[src/rtl/pe_frac_pkg.sv]
// Shared types and position-code helpers for the 16b_frac PE fraction datapath.
// Used by the priority decoder and by the encoder-side checkers.
package pe_frac_pkg;

  localparam int WIDTH = 20;
  localparam int POS_W = $clog2(WIDTH + 1);

  typedef logic [WIDTH-1:0] frac_t;
  typedef logic [POS_W-1:0] pos_t;

  typedef struct packed {
    frac_t onehot;
    frac_t mask;
    pos_t  shamt;
    logic  zero;
    logic  err;
  } side_t;

  // Code k in 1..WIDTH marks bit k-1; code 0 and error codes give no bit.
  function automatic frac_t pos2onehot(input pos_t pos);
    frac_t oh;
    oh = '0;
    for (int i = 0; i < WIDTH; i++) begin
      if (int'(pos) == i + 1) begin
        oh[i] = 1'b1;
      end else begin
        oh[i] = 1'b0;
      end
    end
    return oh;
  endfunction

  function automatic frac_t pos2mask(input pos_t pos);
    frac_t m;
    m = '0;
    for (int i = 0; i < WIDTH; i++) begin
      if ((int'(pos) > i + 1) && (int'(pos) <= WIDTH)) begin
        m[i] = 1'b1;
      end else begin
        m[i] = 1'b0;
      end
    end
    return m;
  endfunction

  function automatic logic pos_is_err(input pos_t pos);
    return (int'(pos) > WIDTH);
  endfunction

  function automatic pos_t pos2shamt(input pos_t pos);
    pos_t sh;
    if ((pos == pos_t'(0)) || pos_is_err(pos)) begin
      sh = pos_t'(0);
    end else begin
      sh = pos_t'(WIDTH) - pos;
    end
    return sh;
  endfunction

endpackage

[src/rtl/shl_barrel_20.sv]
// Five-level logarithmic left shifter; bits pushed past the MSB are dropped.
module shl_barrel_20
  import pe_frac_pkg::*;
(
  input  frac_t data_i,
  input  pos_t  shamt_i,
  output frac_t data_o
);

  frac_t lvl_s [POS_W+1];

  assign lvl_s[0] = data_i;

  for (genvar g = 0; g < POS_W; g++) begin : g_lvl
    assign lvl_s[g+1] = shamt_i[g] ? (lvl_s[g] << (32'd1 << g)) : lvl_s[g];
  end

  assign data_o = lvl_s[POS_W];

endmodule

[src/rtl/priority_dec_20.sv]
// Two-stage valid/ready priority decoder: position code + fraction in, one-hot,
// below-mask, shift amount and normalized fraction out.
module priority_dec_20
  import pe_frac_pkg::*;
(
  input  logic             clk,
  input  logic             rst_n,
  input  logic             in_valid,
  output logic             in_ready,
  input  logic [POS_W-1:0] in_pos,
  input  logic [WIDTH-1:0] in_data,
  output logic             out_valid,
  input  logic             out_ready,
  output logic [WIDTH-1:0] out_onehot,
  output logic [WIDTH-1:0] out_mask,
  output logic [POS_W-1:0] out_shamt,
  output logic [WIDTH-1:0] out_norm,
  output logic             out_zero,
  output logic             out_err
);

  logic  s1_valid_q, s1_valid_d;
  frac_t s1_data_q,  s1_data_d;
  side_t s1_side_q,  s1_side_d;
  logic  s2_valid_q, s2_valid_d;
  frac_t s2_norm_q,  s2_norm_d;
  side_t s2_side_q,  s2_side_d;

  logic  s2_load_s;
  logic  in_ready_s;
  side_t in_side_s;
  frac_t shifted_s;

  // Handshake: S2 frees when empty or drained, S1 moves whenever S2 takes it.
  always_comb begin
    s2_load_s  = !s2_valid_q || out_ready;
    in_ready_s = !s1_valid_q || s2_load_s;
  end

  // Decode the incoming position code into side-band fields.
  always_comb begin
    in_side_s.onehot = pos2onehot(in_pos);
    in_side_s.mask   = pos2mask(in_pos);
    in_side_s.shamt  = pos2shamt(in_pos);
    in_side_s.zero   = (in_pos == pos_t'(0));
    in_side_s.err    = pos_is_err(in_pos);
  end

  shl_barrel_20 u_shl (
    .data_i  (s1_data_q),
    .shamt_i (s1_side_q.shamt),
    .data_o  (shifted_s)
  );

  // Stage 1 next state: capture a beat whenever the stage is free.
  always_comb begin
    s1_valid_d = s1_valid_q;
    s1_data_d  = s1_data_q;
    s1_side_d  = s1_side_q;
    if (in_ready_s) begin
      s1_valid_d = in_valid;
      if (in_valid) begin
        s1_data_d = in_data;
        s1_side_d = in_side_s;
      end else begin
        s1_data_d = s1_data_q;
        s1_side_d = s1_side_q;
      end
    end else begin
      s1_valid_d = s1_valid_q;
    end
  end

  // Stage 2 next state: error beats carry a cleared fraction.
  always_comb begin
    s2_valid_d = s2_valid_q;
    s2_norm_d  = s2_norm_q;
    s2_side_d  = s2_side_q;
    if (s2_load_s) begin
      s2_valid_d = s1_valid_q;
      if (s1_valid_q) begin
        s2_side_d = s1_side_q;
        if (s1_side_q.err) begin
          s2_norm_d = '0;
        end else begin
          s2_norm_d = shifted_s;
        end
      end else begin
        s2_norm_d = s2_norm_q;
        s2_side_d = s2_side_q;
      end
    end else begin
      s2_valid_d = s2_valid_q;
    end
  end

  // Pipeline registers; reset empties both stages and clears all data.
  always_ff @(posedge clk or negedge rst_n) begin
    if (!rst_n) begin
      s1_valid_q <= 1'b0;
      s1_data_q  <= '0;
      s1_side_q  <= '0;
      s2_valid_q <= 1'b0;
      s2_norm_q  <= '0;
      s2_side_q  <= '0;
    end else begin
      s1_valid_q <= s1_valid_d;
      s1_data_q  <= s1_data_d;
      s1_side_q  <= s1_side_d;
      s2_valid_q <= s2_valid_d;
      s2_norm_q  <= s2_norm_d;
      s2_side_q  <= s2_side_d;
    end
  end

  assign in_ready   = in_ready_s;
  assign out_valid  = s2_valid_q;
  assign out_onehot = s2_side_q.onehot;
  assign out_mask   = s2_side_q.mask;
  assign out_shamt  = s2_side_q.shamt;
  assign out_norm   = s2_norm_q;
  assign out_zero   = s2_side_q.zero;
  assign out_err    = s2_side_q.err;

endmodule

[config.mk]
export PLATFORM = asap7
export DESIGN_NAME = priority_dec_20
export DESIGN_NICKNAME = d
export VERILOG_FILES = /design/src/rtl/pe_frac_pkg.sv /design/src/rtl/shl_barrel_20.sv /design/src/rtl/priority_dec_20.sv
export SDC_FILE = /design/constraint.sdc
export NUM_CORES = 1
export LEC_CHECK = 0
export BUFFER_PORTS_ARGS = -buffer_cell BUFx2_ASAP7_75t_R
export CORE_ASPECT_RATIO = 1.4
export CORE_MARGIN = 2.5
export CORE_UTILIZATION = 35
export CORNER = BC
export DETAILED_ROUTE_END_ITERATION = 12
export HOLD_SLACK_MARGIN = 6.0
export PLACE_DENSITY_LB_ADDON = 0.08
export SLEW_MARGIN = 20
export SYNTH_ARGS = -nofsm -noshare
export SYNTH_HDL_FRONTEND = slang
export SYNTH_SLANG_ARGS = --single-unit
[constraint.sdc]
# times in ps, capacitances in fF
create_clock -name clk -period 242 [get_ports clk]
set_input_delay 36.3 -clock clk [delete_from_list [all_inputs] [get_ports clk]]
set_output_delay 36.3 -clock clk [all_outputs]
set_load 2 [all_outputs]
[asap7_excerpts/config.mk]
# Some lines of asap7/config.mk
# A value set with ?= is a default, which the design's own settings replace.
export DONT_USE_CELLS          = *x1p*_ASAP7* *xp*_ASAP7*
export DONT_USE_CELLS          += SDF* ICG*
export PLACE_DENSITY ?= 0.60
export MIN_ROUTING_LAYER       ?= M2
export MIN_CLK_ROUTING_LAYER   ?= M4
export MAX_ROUTING_LAYER       ?= M7
[asap7_excerpts/tech.lef]
# Some lines of asap7/lef/asap7_tech_1x_201209.lef
LAYER M1
  TYPE ROUTING ;
  DIRECTION VERTICAL ;
  PITCH 0.036 ;
  WIDTH 0.018 ;
END M1
LAYER M2
  TYPE ROUTING ;
  DIRECTION HORIZONTAL ;
  WIDTH 0.018 ;
  PITCH 0.045 0.036 ;
END M2
LAYER M3
  TYPE ROUTING ;
  DIRECTION VERTICAL ;
  PITCH 0.036 ;
  WIDTH 0.018 ;
END M3
LAYER M4
  TYPE ROUTING ;
  DIRECTION HORIZONTAL ;
  PITCH 0.048 ;
  WIDTH 0.024 ;
END M4
LAYER M5
  TYPE ROUTING ;
  DIRECTION VERTICAL ;
  PITCH 0.048 ;
  WIDTH 0.024 ;
END M5
LAYER M6
  TYPE ROUTING ;
  DIRECTION HORIZONTAL ;
  PITCH 0.064 ;
  WIDTH 0.032 ;
END M6
LAYER M7
  TYPE ROUTING ;
  DIRECTION VERTICAL ;
  PITCH 0.064 ;
  WIDTH 0.032 ;
  TYPE ROUTING ;
  DIRECTION VERTICAL ;
END M7
# Some lines of asap7/lef/asap7sc7p5t_28_R_1x_220121a.lef
SITE asap7sc7p5t
  CLASS CORE ;
  SIZE 0.054 BY 0.270 ;
END asap7sc7p5t
[asap7_excerpts/setRC.tcl]
# Some lines of asap7/setRC.tcl
# kohm/um and fF/um, for estimates until the routed wires are extracted.
set_layer_rc -layer M2 -resistance 4.62311E-02 -capacitance 1.84542E-01
set_layer_rc -layer M3 -resistance 3.63251E-02 -capacitance 1.53955E-01
set_layer_rc -layer M4 -resistance 2.03083E-02 -capacitance 1.89434E-01
set_layer_rc -layer M5 -resistance 1.93005E-02 -capacitance 1.71593E-01
set_layer_rc -layer M6 -resistance 1.18619E-02 -capacitance 1.76146E-01
set_layer_rc -layer M7 -resistance 1.25311E-02 -capacitance 1.47030E-01
set_wire_rc -signal -resistance 3.23151E-02 -capacitance 1.73323E-01
set_wire_rc -clock -resistance 5.13971E-02 -capacitance 1.44549E-01
[asap7_excerpts/cells.lib]
/* An excerpt, not the whole library; the values are those that the flow read. Cells: for some kinds
   of gate, the type with the most total area after synthesis of the first run. Some cells of the
   worst setup path after synthesis of the first run are included. Delay tables are given for some
   arcs of that path. Of an arc's conditions, only those that set its delay on the path are kept.
   All files have the units and conditions of the first. Everything else is left out. */
/* asap7/lib/NLDM/asap7sc7p5t_AO_RVT_FF_nldm_211120.lib.gz */
library (asap7sc7p5t_AO_RVT_FF_nldm_211120) {
  delay_model : table_lookup;
  capacitive_load_unit (1,ff);
  leakage_power_unit : "1pW";
  time_unit : "1ps";
  voltage_unit : "1V";
  nom_temperature : 0;
  nom_voltage : 0.77;
  operating_conditions (PVT_0P77V_0C) {
    process : 1;
    temperature : 0;
    voltage : 0.77;
  }
  lu_table_template (delay_template_7x7_x1) {
    variable_1 : input_net_transition;
    variable_2 : total_output_net_capacitance;
  }
  cell (AO21x1_ASAP7_75t_R) {
    area : 0.08748;
    leakage_power () {
      value : 82.0151;
    }
    pin (Y) {
      direction : output;
      function : "(A1 * A2) + (B)";
      timing () {
        related_pin : "B";
        timing_sense : positive_unate;
        timing_type : combinational;
        when : "(!A1 * A2)";
        cell_fall (delay_template_7x7_x1) {
          index_1 ("5, 10, 20, 40, 80, 160, 320");
          index_2 ("0.72, 1.44, 2.88, 5.76, 11.52, 23.04, 46.08");
          values ( \
            "14.9859, 17.1689, 20.9613, 27.8794, 41.2786, 67.9014, 121.083", \
            "16.1007, 18.2854, 22.0666, 28.9953, 42.4014, 69.0261, 122.209", \
            "18.1893, 20.3957, 24.1997, 31.1317, 44.5267, 71.1549, 124.335", \
            "21.4145, 23.7052, 27.5874, 34.5734, 48.0512, 74.688, 127.859", \
            "26.231, 28.6314, 32.6428, 39.769, 53.2913, 80.0352, 133.199", \
            "33.7709, 36.3984, 40.5847, 47.8101, 61.3779, 88.0961, 141.433", \
            "45.2899, 48.1824, 52.787, 60.49, 74.245, 101.124, 154.347" \
          );
        }
      }
    }
    pin (A1) {
      direction : input;
      capacitance : 0.620008;
      rise_capacitance : 0.620008;
      fall_capacitance : 0.611597;
    }
    pin (A2) {
      direction : input;
      capacitance : 0.634173;
      rise_capacitance : 0.634173;
      fall_capacitance : 0.634001;
    }
    pin (B) {
      direction : input;
      capacitance : 0.634463;
      rise_capacitance : 0.626818;
      fall_capacitance : 0.634463;
    }
  }
}
/* asap7/lib/NLDM/asap7sc7p5t_INVBUF_RVT_FF_nldm_220122.lib.gz */
library (asap7sc7p5t_INVBUF_RVT_FF_nldm_211120) {
  lu_table_template (delay_template_7x7_x1) {
    variable_1 : input_net_transition;
    variable_2 : total_output_net_capacitance;
  }
  cell (BUFx6f_ASAP7_75t_R) {
    area : 0.1458;
    pin (Y) {
      direction : output;
      function : "A";
      timing () {
        related_pin : "A";
        timing_sense : positive_unate;
        timing_type : combinational;
        cell_rise (delay_template_7x7_x1) {
          index_1 ("5, 10, 20, 40, 80, 160, 320");
          index_2 ("2.88, 5.76, 11.52, 23.04, 46.08, 92.16, 184.32");
          values ( \
            "11.1796, 12.8783, 15.8158, 21.211, 31.6714, 52.4367, 93.878", \
            "12.7552, 14.4453, 17.3573, 22.7503, 33.1754, 54.0266, 95.4381", \
            "15.2904, 17.0001, 19.9247, 25.3504, 35.7968, 56.5456, 97.9057", \
            "18.7636, 20.5212, 23.5191, 28.9429, 39.4394, 60.216, 101.649", \
            "23.2679, 25.1298, 28.2278, 33.6601, 44.03, 64.9119, 106.453", \
            "28.7549, 30.8306, 34.1025, 39.6278, 50.11, 70.8639, 112.367", \
            "34.8474, 37.2272, 40.9109, 46.8083, 57.3144, 77.7961, 119.399" \
          );
        }
      }
    }
    pin (A) {
      direction : input;
      capacitance : 1.33316;
      rise_capacitance : 1.33316;
      fall_capacitance : 1.32962;
    }
  }
}
/* asap7/lib/NLDM/asap7sc7p5t_OA_RVT_FF_nldm_211120.lib.gz */
library (asap7sc7p5t_OA_RVT_FF_nldm_211120) {
  lu_table_template (delay_template_7x7_x1) {
    variable_1 : input_net_transition;
    variable_2 : total_output_net_capacitance;
  }
  cell (OA211x2_ASAP7_75t_R) {
    area : 0.11664;
    pin (Y) {
      direction : output;
      function : "(A1 * B * C) + (A2 * B * C)";
      timing () {
        related_pin : "B";
        timing_sense : positive_unate;
        timing_type : combinational;
        when : "(A1 * A2 * C)";
        cell_fall (delay_template_7x7_x1) {
          index_1 ("5, 10, 20, 40, 80, 160, 320");
          index_2 ("1.44, 2.88, 5.76, 11.52, 23.04, 46.08, 92.16");
          values ( \
            "25.5709, 28.4498, 33.0229, 40.6906, 54.6497, 81.6411, 135.344", \
            "27.1545, 30.0301, 34.6137, 42.2793, 56.2518, 83.2508, 136.919", \
            "30.2822, 33.1619, 37.7473, 45.4664, 59.4371, 86.4662, 140.152", \
            "37.2423, 40.0897, 44.6696, 52.339, 66.1468, 93.1346, 146.809", \
            "48.6831, 51.7503, 56.5542, 64.3494, 78.3568, 105.297, 158.872", \
            "65.2794, 68.6959, 73.9071, 82.1731, 96.3258, 123.216, 176.919", \
            "90.0987, 93.9446, 99.7867, 108.586, 123.282, 150.49, 204.032" \
          );
        }
      }
    }
    pin (A1) {
      direction : input;
      capacitance : 0.541166;
      rise_capacitance : 0.536639;
      fall_capacitance : 0.541166;
    }
    pin (A2) {
      direction : input;
      capacitance : 0.570419;
      rise_capacitance : 0.570067;
      fall_capacitance : 0.570419;
    }
    pin (B) {
      direction : input;
      capacitance : 0.437017;
      rise_capacitance : 0.437017;
      fall_capacitance : 0.430291;
    }
    pin (C) {
      direction : input;
      capacitance : 0.447261;
      rise_capacitance : 0.447261;
      fall_capacitance : 0.439142;
    }
  }
  cell (OA21x2_ASAP7_75t_R) {
    area : 0.10206;
    leakage_power () {
      value : 118.393;
    }
    pin (Y) {
      direction : output;
      function : "(A1 * B) + (A2 * B)";
    }
    pin (A1) {
      direction : input;
      capacitance : 0.618357;
      rise_capacitance : 0.61012;
      fall_capacitance : 0.618357;
    }
    pin (A2) {
      direction : input;
      capacitance : 0.64849;
      rise_capacitance : 0.64849;
      fall_capacitance : 0.648421;
    }
    pin (B) {
      direction : input;
      capacitance : 0.636321;
      rise_capacitance : 0.636321;
      fall_capacitance : 0.629252;
    }
  }
}
/* asap7/lib/NLDM/asap7sc7p5t_SEQ_RVT_FF_nldm_220123.lib */
library (asap7sc7p5t_SEQ_RVT_FF_nldm_220123) {
  cell (DFFASRHQNx1_ASAP7_75t_R) {
    area : 0.37908;
    leakage_power () {
      value : 190.671;
    }
    pin (QN) {
      direction : output;
      function : "IQN";
    }
    pin (CLK) {
      direction : input;
      capacitance : 0.503152;
      rise_capacitance : 0.503152;
      fall_capacitance : 0.502958;
    }
    pin (D) {
      direction : input;
      capacitance : 0.623429;
      rise_capacitance : 0.623429;
      fall_capacitance : 0.620511;
    }
    pin (RESETN) {
      direction : input;
      capacitance : 0.802909;
      rise_capacitance : 0.802909;
      fall_capacitance : 0.800303;
    }
    pin (SETN) {
      direction : input;
      capacitance : 1.16446;
      rise_capacitance : 1.16211;
      fall_capacitance : 1.16446;
    }
    ff (IQN,IQNN) {
      clear : "!SETN";
      clocked_on : "CLK";
      next_state : "!D";
      preset : "!RESETN";
    }
  }
}
======== The excerpt's cells in the synthesized netlist of the first run ========
instances and area
  cell type         count  total area (µm²)
  DFFASRHQNx1       132    50.039
  OA21x2            54     5.511
  AO21x1            53     4.636
  OA211x2           16     1.866
  BUFx6f            3      0.437
  other types (31)  401    34.263
  total             659    96.753

======== Slew, load and delay along the worst setup path after synthesis of the first run ========
Ideal clock, no wire load.
launch
  kind .................................... register to register
  clock arrival at the launching flip-flop .. 0.0 ps
arc by arc
  cell type    pins       edges         slew at the input (ps)  load (fF)  cell delay (ps)  arrival at the output (ps)
  DFFASRHQNx1  CLK to QN  rise to rise  0.0                     4.72       51.0             51.0
  BUFx6f       A to Y     rise to rise  37.9                    8.34       21.5             72.5
  NAND2x2      A to Y     rise to fall  12.6                    1.29       6.6              79.0
  OA211x2      B to Y     fall to fall  11.5                    0.63       26.0             105.0
  AO21x1       B to Y     fall to fall  9.2                     0.53       15.4             120.4
  AO221x1      C to Y     fall to fall  6.6                     1.29       23.4             143.8
  AO222x2      C1 to Y    fall to fall  11.6                    0.64       28.0             171.8
  AO21x2       B to Y     fall to fall  9.2                     0.62       17.7             189.5
end of the path
  arrival ................................. 189.5 ps
  required time ........................... 236.8 ps
  setup slack ............................. 47.3 ps

==> impl_metrics.toml, run 1 <==
[outcome]
run_status = "finished, final reports clean"

[job]
max-cap-violations = 0

[synth]
synth_cell_types = 36
post_synth_instance_area_um2 = 96.8
synth-async-reset-ratio_pct = 100
synth_seq_cells = 132
synth_top_area_share_pct = 51.7
synth_top_area_cell = "DFFASRHQNx1_ASAP7_75t_R"
synthesis.area_per_instance_um2 = 0.147
yosys-top-cells-area = "DFFASRHQNx1_ASAP7_75t_R, OA21x2_ASAP7_75t_R, AO21x1_ASAP7_75t_R, INVx1_ASAP7_75t_R, NAND2x1_ASAP7_75t_R"
synth-warning-count = 1
synth_sequential_area_ratio_pct = 51.7
synth_flop_cell = "DFFASRHQNx1_ASAP7_75t_R"
synthCells = 659

[sta]
min_period_ps = 226
setup_viol = 0
timing.slew.headroom_pct = 57.7
tightestPinTransition_ps = 135
sum_of_negative_setup_slack_ps = 0
grt_setup_unrepaired = "no"
f_max_mhz = 4430
finalHoldViolCount = 0
maxSlewViolCount = 0
fin_skew_ps = 3.48
final_min_period_over_clock_period_pct = 93.3

[power_and_ir_drop]
peakVddDrop_uv = 6410
leak_pwr_nw = 56.2
power_per_cell_area_nw_per_um2 = 21600
report.power.total_mw = 2.61

[route]
via_count = 7020
antenna_nets_post_route = 0
finalWirelength_mm = 2.45
post_drt_via_cell_ratio = 6.49
drt-initial-drc-count = 120
drt_first_pass_iters = 3
drt_drc_violations_left = 0
detail_route.wl_per_cell_um = 2.27

[global_routing]
total_track_usage_pct = 6.33
overflow = 0
grt_start_max_net_pins = 39
global_route_wire_length_before_repair_mm = 3.77
first_global_vias = 6701

[floorplan]
die_area_um2 = 470
fp.dieH_um = 24.7
site_row_count = 72
boundaryPins = 98
start_util_pct = 35.6
placeableCoreArea_um2 = 272
die_w_um = 19.1

[finish]
final_layout_size_suffix_gt1_share_pct = 33.7
area_of_the_multi_input_gates_um2 = 38.7
filler_cell_count = 1413
area.growth.synth_to_final_pct = 25.2
diodes = 0
fin_util_pct = 44.6
sequential_cell_area_um2 = 50.0
layout.cells.non_filler = 1082
final_net_count = 955

[cts]
clock_h_tree_levels = 4
cts-buffers-inserted = 17
worst_setup_hold_path_clk_slew_ps = 12
cts.repair.resized = 0
cts_num_sinks = 132
cts_post_setup_buffers_inserted = 0
clockRootBuffer = "BUFx4_ASAP7_75t_R"
worst_skew_pair.late_latency_ps = 62
cts_tree = "built"
clock_path_buffers = 2

[setup_path]
timing.rr.end = "out_norm[10]"
cp_slowest_stage_delay_ps = 55
crit_path_cell_trace = "OR3x1 > BUFx3 > BUFx2"
crit_arrival_ps = 190
crit_type = "register to primary output"
worst-path-max-fanout = 9
timing.critical_path.max_delay_family = "flip-flops"
cp.required_ps = 206
start_kind = "register"
regToRegStartpoint = "s1_side_q[3]"
path_buf_inv = 2
nature_of_the_critical_path_endpoint = "primary output"
critical-path-slowest-cell = "DFFASRHQNx1_ASAP7_75t_R"
rr_worst_depth = 7
setup.reg_to_reg.worst_slack_ps = 34

[place]
post-place-cells = 1009
place_hpwl_mm = 1.91
gpl.final_weighted_congestion = 0.571
port_buffers = 96

[min_path]
whs_path_depth = 4
worstHoldEndpoint = "out_valid"
timing.hold.worst.class = "input port to register"
timing.hold.worst.start = "out_ready"
layout by cell type, fill, tap and decap left out, types with 5 or more instances in the layout:
cell type                Yosys  layout
BUFx2_ASAP7_75t_R           32     140
DFFASRHQNx1_ASAP7_75t_R    132     132
TIEHIx1_ASAP7_75t_R          1     132
INVx1_ASAP7_75t_R           95      95
OA21x2_ASAP7_75t_R          54      54
AO21x1_ASAP7_75t_R          53      53
NAND2x1_ASAP7_75t_R         47      47
OR3x1_ASAP7_75t_R           34      34
AND2x2_ASAP7_75t_R          34      34
NOR2x1_ASAP7_75t_R          25      24
OAI21x1_ASAP7_75t_R         22      22
BUFx3_ASAP7_75t_R            9      20
AO32x1_ASAP7_75t_R          17      17
OA211x2_ASAP7_75t_R         16      16
BUFx10_ASAP7_75t_R           0      16
AO22x1_ASAP7_75t_R          15      15
AOI21x1_ASAP7_75t_R         14      14
AND3x1_ASAP7_75t_R          11      11
AO221x1_ASAP7_75t_R          9       9
BUFx8_ASAP7_75t_R            1       8
OR5x1_ASAP7_75t_R            6       6
OR2x2_ASAP7_75t_R            5       5
BUFx6f_ASAP7_75t_R           3       5
cell type report:
cell class              instances  area share (%)
multi-input cells             383            31.9
well taps                     144            3.47
repair buffers                162            10.3
inverters                      97            3.53
flip-flops and latches        132            41.3
clock buffers                  31            4.69
tie cells                     133            4.80
cells in the mapped netlist, drive strengths merged, types with 2 or more instances:
library cell / number
OR4: 3
OA211: 16
OR2: 6
DFFASRHQN: 132
INV: 97
AO32: 17
AOI21: 14
OR5: 6
OA21: 54
NAND2: 48
AO22: 15
OR3: 34
AO221: 9
AND5: 2
AND4: 3
AND2: 34
OAI21: 22
NOR2: 27
OAI22: 3
AND3: 11
AO21: 54
BUF: 45
AO222: 3
tightest hold or removal path, delay by kind of cell:
family,cells,cell delay (ps)
compound gates,1,6
buf+inv,3,39
registers in the layout (all words and copies together), names as in the netlist:
| name | cells |
|---|---|
| s1_side_q | 45 |
| out_norm | 20 |
| s1_data_q | 20 |
| out_mask | 19 |
| out_onehot | 19 |
| out_shamt | 5 |
| out_err | 1 |
| out_valid | 1 |
| out_zero | 1 |
| s1_valid_q | 1 |
power by group:
group / internal, mW / total (mW) / leakage (nW) / switching [mW]
logic: 0.369 / 0.791 / 36.2 / 0.422
registers: 0.804 / 0.873 / 14.8 / 0.0685
clock network: 0.635 / 0.950 / 5.24 / 0.314
how the worst max path moves through the flow:
stage,start,end,slack (ps),cells past startpoint
after floorplan,s1_side_q[3],out_norm[16],47,7
after global placement,s1_side_q[3],out_norm[16],40,7
after detailed placement,s1_side_q[2],out_norm[17],37,6
after CTS,out_valid,in_ready,14,3
after global routing,out_valid,in_ready,7,3
final,out_valid,in_ready,16,3
per-layer routing:
metal	routed length [um]	track usage, %
M2	833	12.1
M3	1360	14.1
M4	173	2.30
M5	85	2.04
M6	0	0
M7	0	0
cells by family after synthesis:
group           synth area share (%)
simple gates                    16.3
flops                           51.7
other cells                   0.0904
xor+xnor                       0.332
buf+inv                         8.27
compound gates                  23.3
per-stage QoR:
stage / hold WS, ps / setup slack (ps) / area [um2]
after floorplan: 19.4 / 47.3 / 102
after global placement: 39.6 / 40.2 / 112
after detailed placement: 39.3 / 37.4 / 112
after CTS: 6.26 / 14.0 / 121
after global routing: 6.21 / 7.17 / 121
final: 8.63 / 16.1 / 121
what timing repair did:
item / in CTS / in global routing
hold endpoints to repair: 62 / 0
setup endpoints to repair: 0 / 0
hold buffers: 42 / 0
Power figures use the tool's default switching activity.
==> inputs of run 2 (changes only) <==
Settings changed: CORE_ASPECT_RATIO 1.4 to not set, CTS_BUF_LIST set to BUFx16f_ASAP7_75t_R.
==> run 2 against run 1 <==
  * Via count decreased by 0.84%
  * Critical path type unchanged
  * Critical path depth unchanged
  * Sequential share of layout area up 0.63 points
  * Largest cell class unchanged
  * Global-route usage is 0.22 points lower
  * Setup slack gained 8.7 ps
  * Count of clock-buffer cells in the layout down 14
  * Maximum frequency rose by 4.0%
==> impl_metrics.toml, run 2 (synthesis gave the netlist of run 1 again) <==
[setup_path]
timing.critical_path.max_delay_family = "flip-flops"
nature_of_the_critical_path_endpoint = "primary output"
crit_path_cell_trace = "OR3x1 > BUFx3 > BUFx2"
start_kind = "register"
cp_slowest_stage_delay_ps = 55
crit_type = "register to primary output"
crit_arrival_ps = 181
worst-path-max-fanout = 8
path_buf_inv = 2
critical-path-slowest-cell = "DFFASRHQNx1_ASAP7_75t_R"
cp.required_ps = 206

[place]
place_hpwl_mm = 1.81
post-place-cells = 982
port_buffers = 96
cell_area_after_placement_um2 = 111
place_ws_ps = 36.9
gpl.final_weighted_congestion = 0.565

[sta]
hold-worst-slack_ps = 7.93
f_max_mhz = 4610
setup_viol = 0
tightestPinTransition_ps = 138
final_min_period_over_clock_period_pct = 89.7
min_period_ps = 217
maxSlewViolCount = 0
fin_skew_ps = 13.6
finalHoldViolCount = 0
timing.slew.headroom_pct = 57.0
grt_setup_unrepaired = "no"
sum_of_negative_setup_slack_ps = 0
layout_setup_ws_ps = 24.9

[finish]
final_layout_size_suffix_gt1_share_pct = 31.7
leading_cell_types_in_the_layout_fill_and_taps_excluded = "DFFASRHQNx1_ASAP7_75t_R, TIEHIx1_ASAP7_75t_R, BUFx2_ASAP7_75t_R"
layout.cells.non_filler = 1032
filler_cell_count = 1438
top_register = "s1_side_q"
largest_register_ff_count = 45
area.growth.synth_to_final_pct = 23.4
fin_util_pct = 44.4
final_instance_area_um2 = 119
diodes = 0
final_net_count = 928

[cts]
worst_setup_hold_path_clk_slew_ps = 10
clockRootBuffer = "BUFx16f_ASAP7_75t_R"
cts_tree = "built"
clock_path_buffers = 2
cts_post_setup_buffers_inserted = 0
cts_num_sinks = 132
cts-buffers-inserted = 17
worst_skew_pair.late_latency_ps = 55
clock_h_tree_levels = 4

[global_routing]
grt.m2_usage_pct = 15.5
global_route.usage.m3_pct = 10.4
total_track_usage_pct = 6.11
global_route_wire_length_before_repair_mm = 3.61
first_global_vias = 6188
overflow = 0
grtUsagem4_pct = 2.73
grt_start_max_net_pins = 59
grt_peak_use_layer = "M2"

[job]
max-cap-violations = 0

[power_and_ir_drop]
peakVddDrop_uv = 9910
report.power.total_mw = 2.74
power_per_cell_area_nw_per_um2 = 23000
leak_pwr_nw = 56.1

[outcome]
run_status = "finished, final reports clean"

[min_path]
timing.hold.worst.class = "input port to register"

[floorplan]
site_row_count = 60
start_util_pct = 36.0
die_w_um = 21.6
boundaryPins = 98
placeableCoreArea_um2 = 269
die_area_um2 = 468
fp.dieH_um = 21.6

[route]
wl_m3_mm = 1.01
m4RoutedLength_um = 224
drt_drc_violations_left = 0
antenna_nets_post_route = 0
drt_first_pass_iters = 4
route.layer.m2.wl_mm = 1.09
drt-initial-drc-count = 207
finalWirelength_mm = 2.40
via_count = 6961
detail_route.wl_per_cell_um = 2.32
post_drt_via_cell_ratio = 6.75
[run 2: path summary, 6_finish.rpt]
check | startpoint | endpoint | slack, ps | cells past startpoint
max in group asynchronous | rst_n | out_norm[6] | 157 | 4
setup / recovery | out_valid | in_ready | 25 | 3
hold reg to reg | s1_side_q[39] | s1_side_q[39] | 40 | 1
setup reg to reg | s1_valid_q | out_mask[18] | 25 | 5
min in group asynchronous | rst_n | s1_data_q[18] | 14 | 3
hold / removal | in_data[1] | s1_data_q[1] | 8 | 3
[run 2: worst register-to-register path, stage delays in order (launching register included)]
cell	delay [ps]
DFFASRHQNx1_ASAP7_75t_R	42
BUFx3_ASAP7_75t_R	28
NOR2x2_ASAP7_75t_R	25
BUFx6f_ASAP7_75t_R	25
NAND2x1_ASAP7_75t_R	65
OA21x2_ASAP7_75t_R	19
[run 2: routing by layer]
layer | vias to the layer above | part of all wire [%]
M7 | - | 0
M6 | 0 | 0
M5 | 2 | 3.2
M4 | 70 | 9.4
M3 | 360 | 42
M2 | 3955 | 45
M1 | 2574 | -
[run 2: report_power, final]
group / total (mW) / internal, mW / switching (mW)
Combinational: 0.785 / 0.363 / 0.422
Clock: 1.09 / 0.676 / 0.413
Sequential: 0.871 / 0.806 / 0.0656
[run 2: layout make-up]
cell class	count	area, um2	share of cell area [%]
timing repair buffer	135	10.5	8.76
multi-input combinational	383	38.7	32.4
tap	120	3.50	2.93
tie	133	5.82	4.87
inverter	97	4.27	3.58
clock inverter	15	1.14	0.953
clock buffer	17	5.45	4.57
sequential	132	50.0	41.9
[run 2: repair_timing]
action / CTS / global route
hold buffers: 18 / 0
resized for setup: 0 / 0
endpoints found under the hold margin: 38 / 0
endpoints found under the setup margin: 0 / 0
==> inputs of run 3 (changes only) <==
Settings changed: SKIP_LAST_GASP set to 1.
Clock period 242 ps to 235 ps, I/O delays scaled along.
==> run 3 against run 2 <==
  * Global-route usage hardly changed
  * Clock skew is 4.9 ps lower
  * Sequential share of layout area is 0.42 points lower
  * Wire length is 2.1% lower
  * Count of clock-buffer cells in the layout stayed put
  * Critical path type is now register to register
  * Largest cell class unchanged
==> impl_metrics.toml, run 3 (synthesis gave the netlist of run 1 again) <==
[floorplan]
fp.dieH_um = 21.6
die_w_um = 21.6
placeableCoreArea_um2 = 269
boundaryPins = 98
start_util_pct = 36.0
site_row_count = 60
die_area_um2 = 468

[sta]
min_period_ps = 220
hold-worst-slack_ps = 7.08
layout_setup_ws_ps = 15.2
maxSlewViolCount = 0
setup_viol = 0
tightestPinTransition_ps = 136
f_max_mhz = 4550
fin_skew_ps = 8.72
grt_setup_unrepaired = "no"
finalHoldViolCount = 0
timing.slew.headroom_pct = 57.5
final_min_period_over_clock_period_pct = 93.5
sum_of_negative_setup_slack_ps = 0

[route]
finalWirelength_mm = 2.34
drt-initial-drc-count = 154
drt_drc_violations_left = 0
via_count = 6944
detail_route.wl_per_cell_um = 2.26
post_drt_via_cell_ratio = 6.68
route.layer.m2.wl_mm = 1.08
wl_m3_um = 970
antenna_nets_post_route = 0
m4RoutedLength_um = 212
drt_first_pass_iters = 4

[place]
place_hpwl_mm = 1.82
port_buffers = 96
gpl.final_weighted_congestion = 0.549
post-place-cells = 989
place_ws_ps = 28.3

[job]
max-cap-violations = 0

[finish]
final_net_count = 935
area.growth.synth_to_final_pct = 24.6
diodes = 0
layout.cells.non_filler = 1039
final_layout_size_suffix_gt1_share_pct = 32.1
leading_cell_types_in_the_layout_fill_and_taps_excluded = "DFFASRHQNx1_ASAP7_75t_R, TIEHIx1_ASAP7_75t_R, BUFx2_ASAP7_75t_R"
top_register = "s1_side_q"
largest_register_ff_count = 45

[cts]
worst_skew_pair.late_latency_ps = 50
cts_post_setup_buffers_inserted = 0
clockRootBuffer = "BUFx16f_ASAP7_75t_R"
clock_path_buffers = 2
worst_setup_hold_path_clk_slew_ps = 10
clock_h_tree_levels = 4
cts_tree = "built"
cts_num_sinks = 132
cts-buffers-inserted = 17

[setup_path]
setup.reg_to_reg.worst_slack_ps = 15
worst-path-max-fanout = 58
cp.required_ps = 271
nature_of_the_critical_path_endpoint = "register"
crit_type = "register to register"
start_kind = "register"
crit_arrival_ps = 256

[power_and_ir_drop]
report.power.total_mw = 2.85
peakVddDrop_uv = 10600
leak_pwr_nw = 56.7
power_per_cell_area_nw_per_um2 = 23600

[global_routing]
global_route_wire_length_before_repair_mm = 3.61
total_track_usage_pct = 6.11
grt_start_max_net_pins = 59
overflow = 0
first_global_vias = 6187

[min_path]
timing.hold.worst.class = "input port to register"

[outcome]
run_status = "finished, final reports clean"
run 3: layer usage:
| layer | global-route usage (%) | vias up | share of wire [%] |
|---|---|---|---|
| M1 | - | 2588 | - |
| M7 | 0 | - | 0 |
| M3 | 10.2 | 335 | 41 |
| M5 | 1.71 | 2 | 3.3 |
| M6 | 0 | 0 | 0 |
| M4 | 2.41 | 63 | 9.0 |
| M2 | 16.0 | 3956 | 46 |
run 3: repair_timing:
action                                 CTS  global route
endpoints found under the hold margin   42             0
resized for setup                        0             0
hold buffers                            18             0
run 3: final timing paths:
check                                end         start  depth (start not counted)
min                            out_valid     out_ready                          3
max                        out_onehot[9]    s1_valid_q                          5
min reg2reg                 s1_side_q[1]  s1_side_q[1]                          1
max reg2reg                out_onehot[9]    s1_valid_q                          5
min in group asynchronous  out_onehot[9]         rst_n                          3
max in group asynchronous   out_norm[16]         rst_n                          4
run 3: worst max-delay path, cell delays in order, from the launching register on:
cell	delay [ps]
DFFASRHQNx1_ASAP7_75t_R	43
BUFx3_ASAP7_75t_R	27
NOR2x2_ASAP7_75t_R	21
BUFx6f_ASAP7_75t_R	24
NAND2x1_ASAP7_75t_R	24
OA21x2_ASAP7_75t_R	19
run 3: area by class of cell:
cell class	instances	area [um2]
clock inverter	15	1.72
inverter	97	4.27
multi-input combinational	383	38.7
clock buffer	17	5.45
sequential	132	50.0
tie	133	5.82
tap	120	3.50
timing repair buffer	142	11.1
fill	1470	148
run 3: through the flow:
stage	instance area [um2]	utilization, %
floorplan	102	-
global placement	112	41.7
detailed placement	112	41.7
CTS	121	44.9
global route	121	44.9
finish	121	44.9
run 3: report_power, final:
part / switching, mW / internal (mW) / leakage [nW]
Clock: 0.441 / 0.703 / 6.52
Sequential: 0.0681 / 0.829 / 14.8
Combinational: 0.430 / 0.378 / 35.4
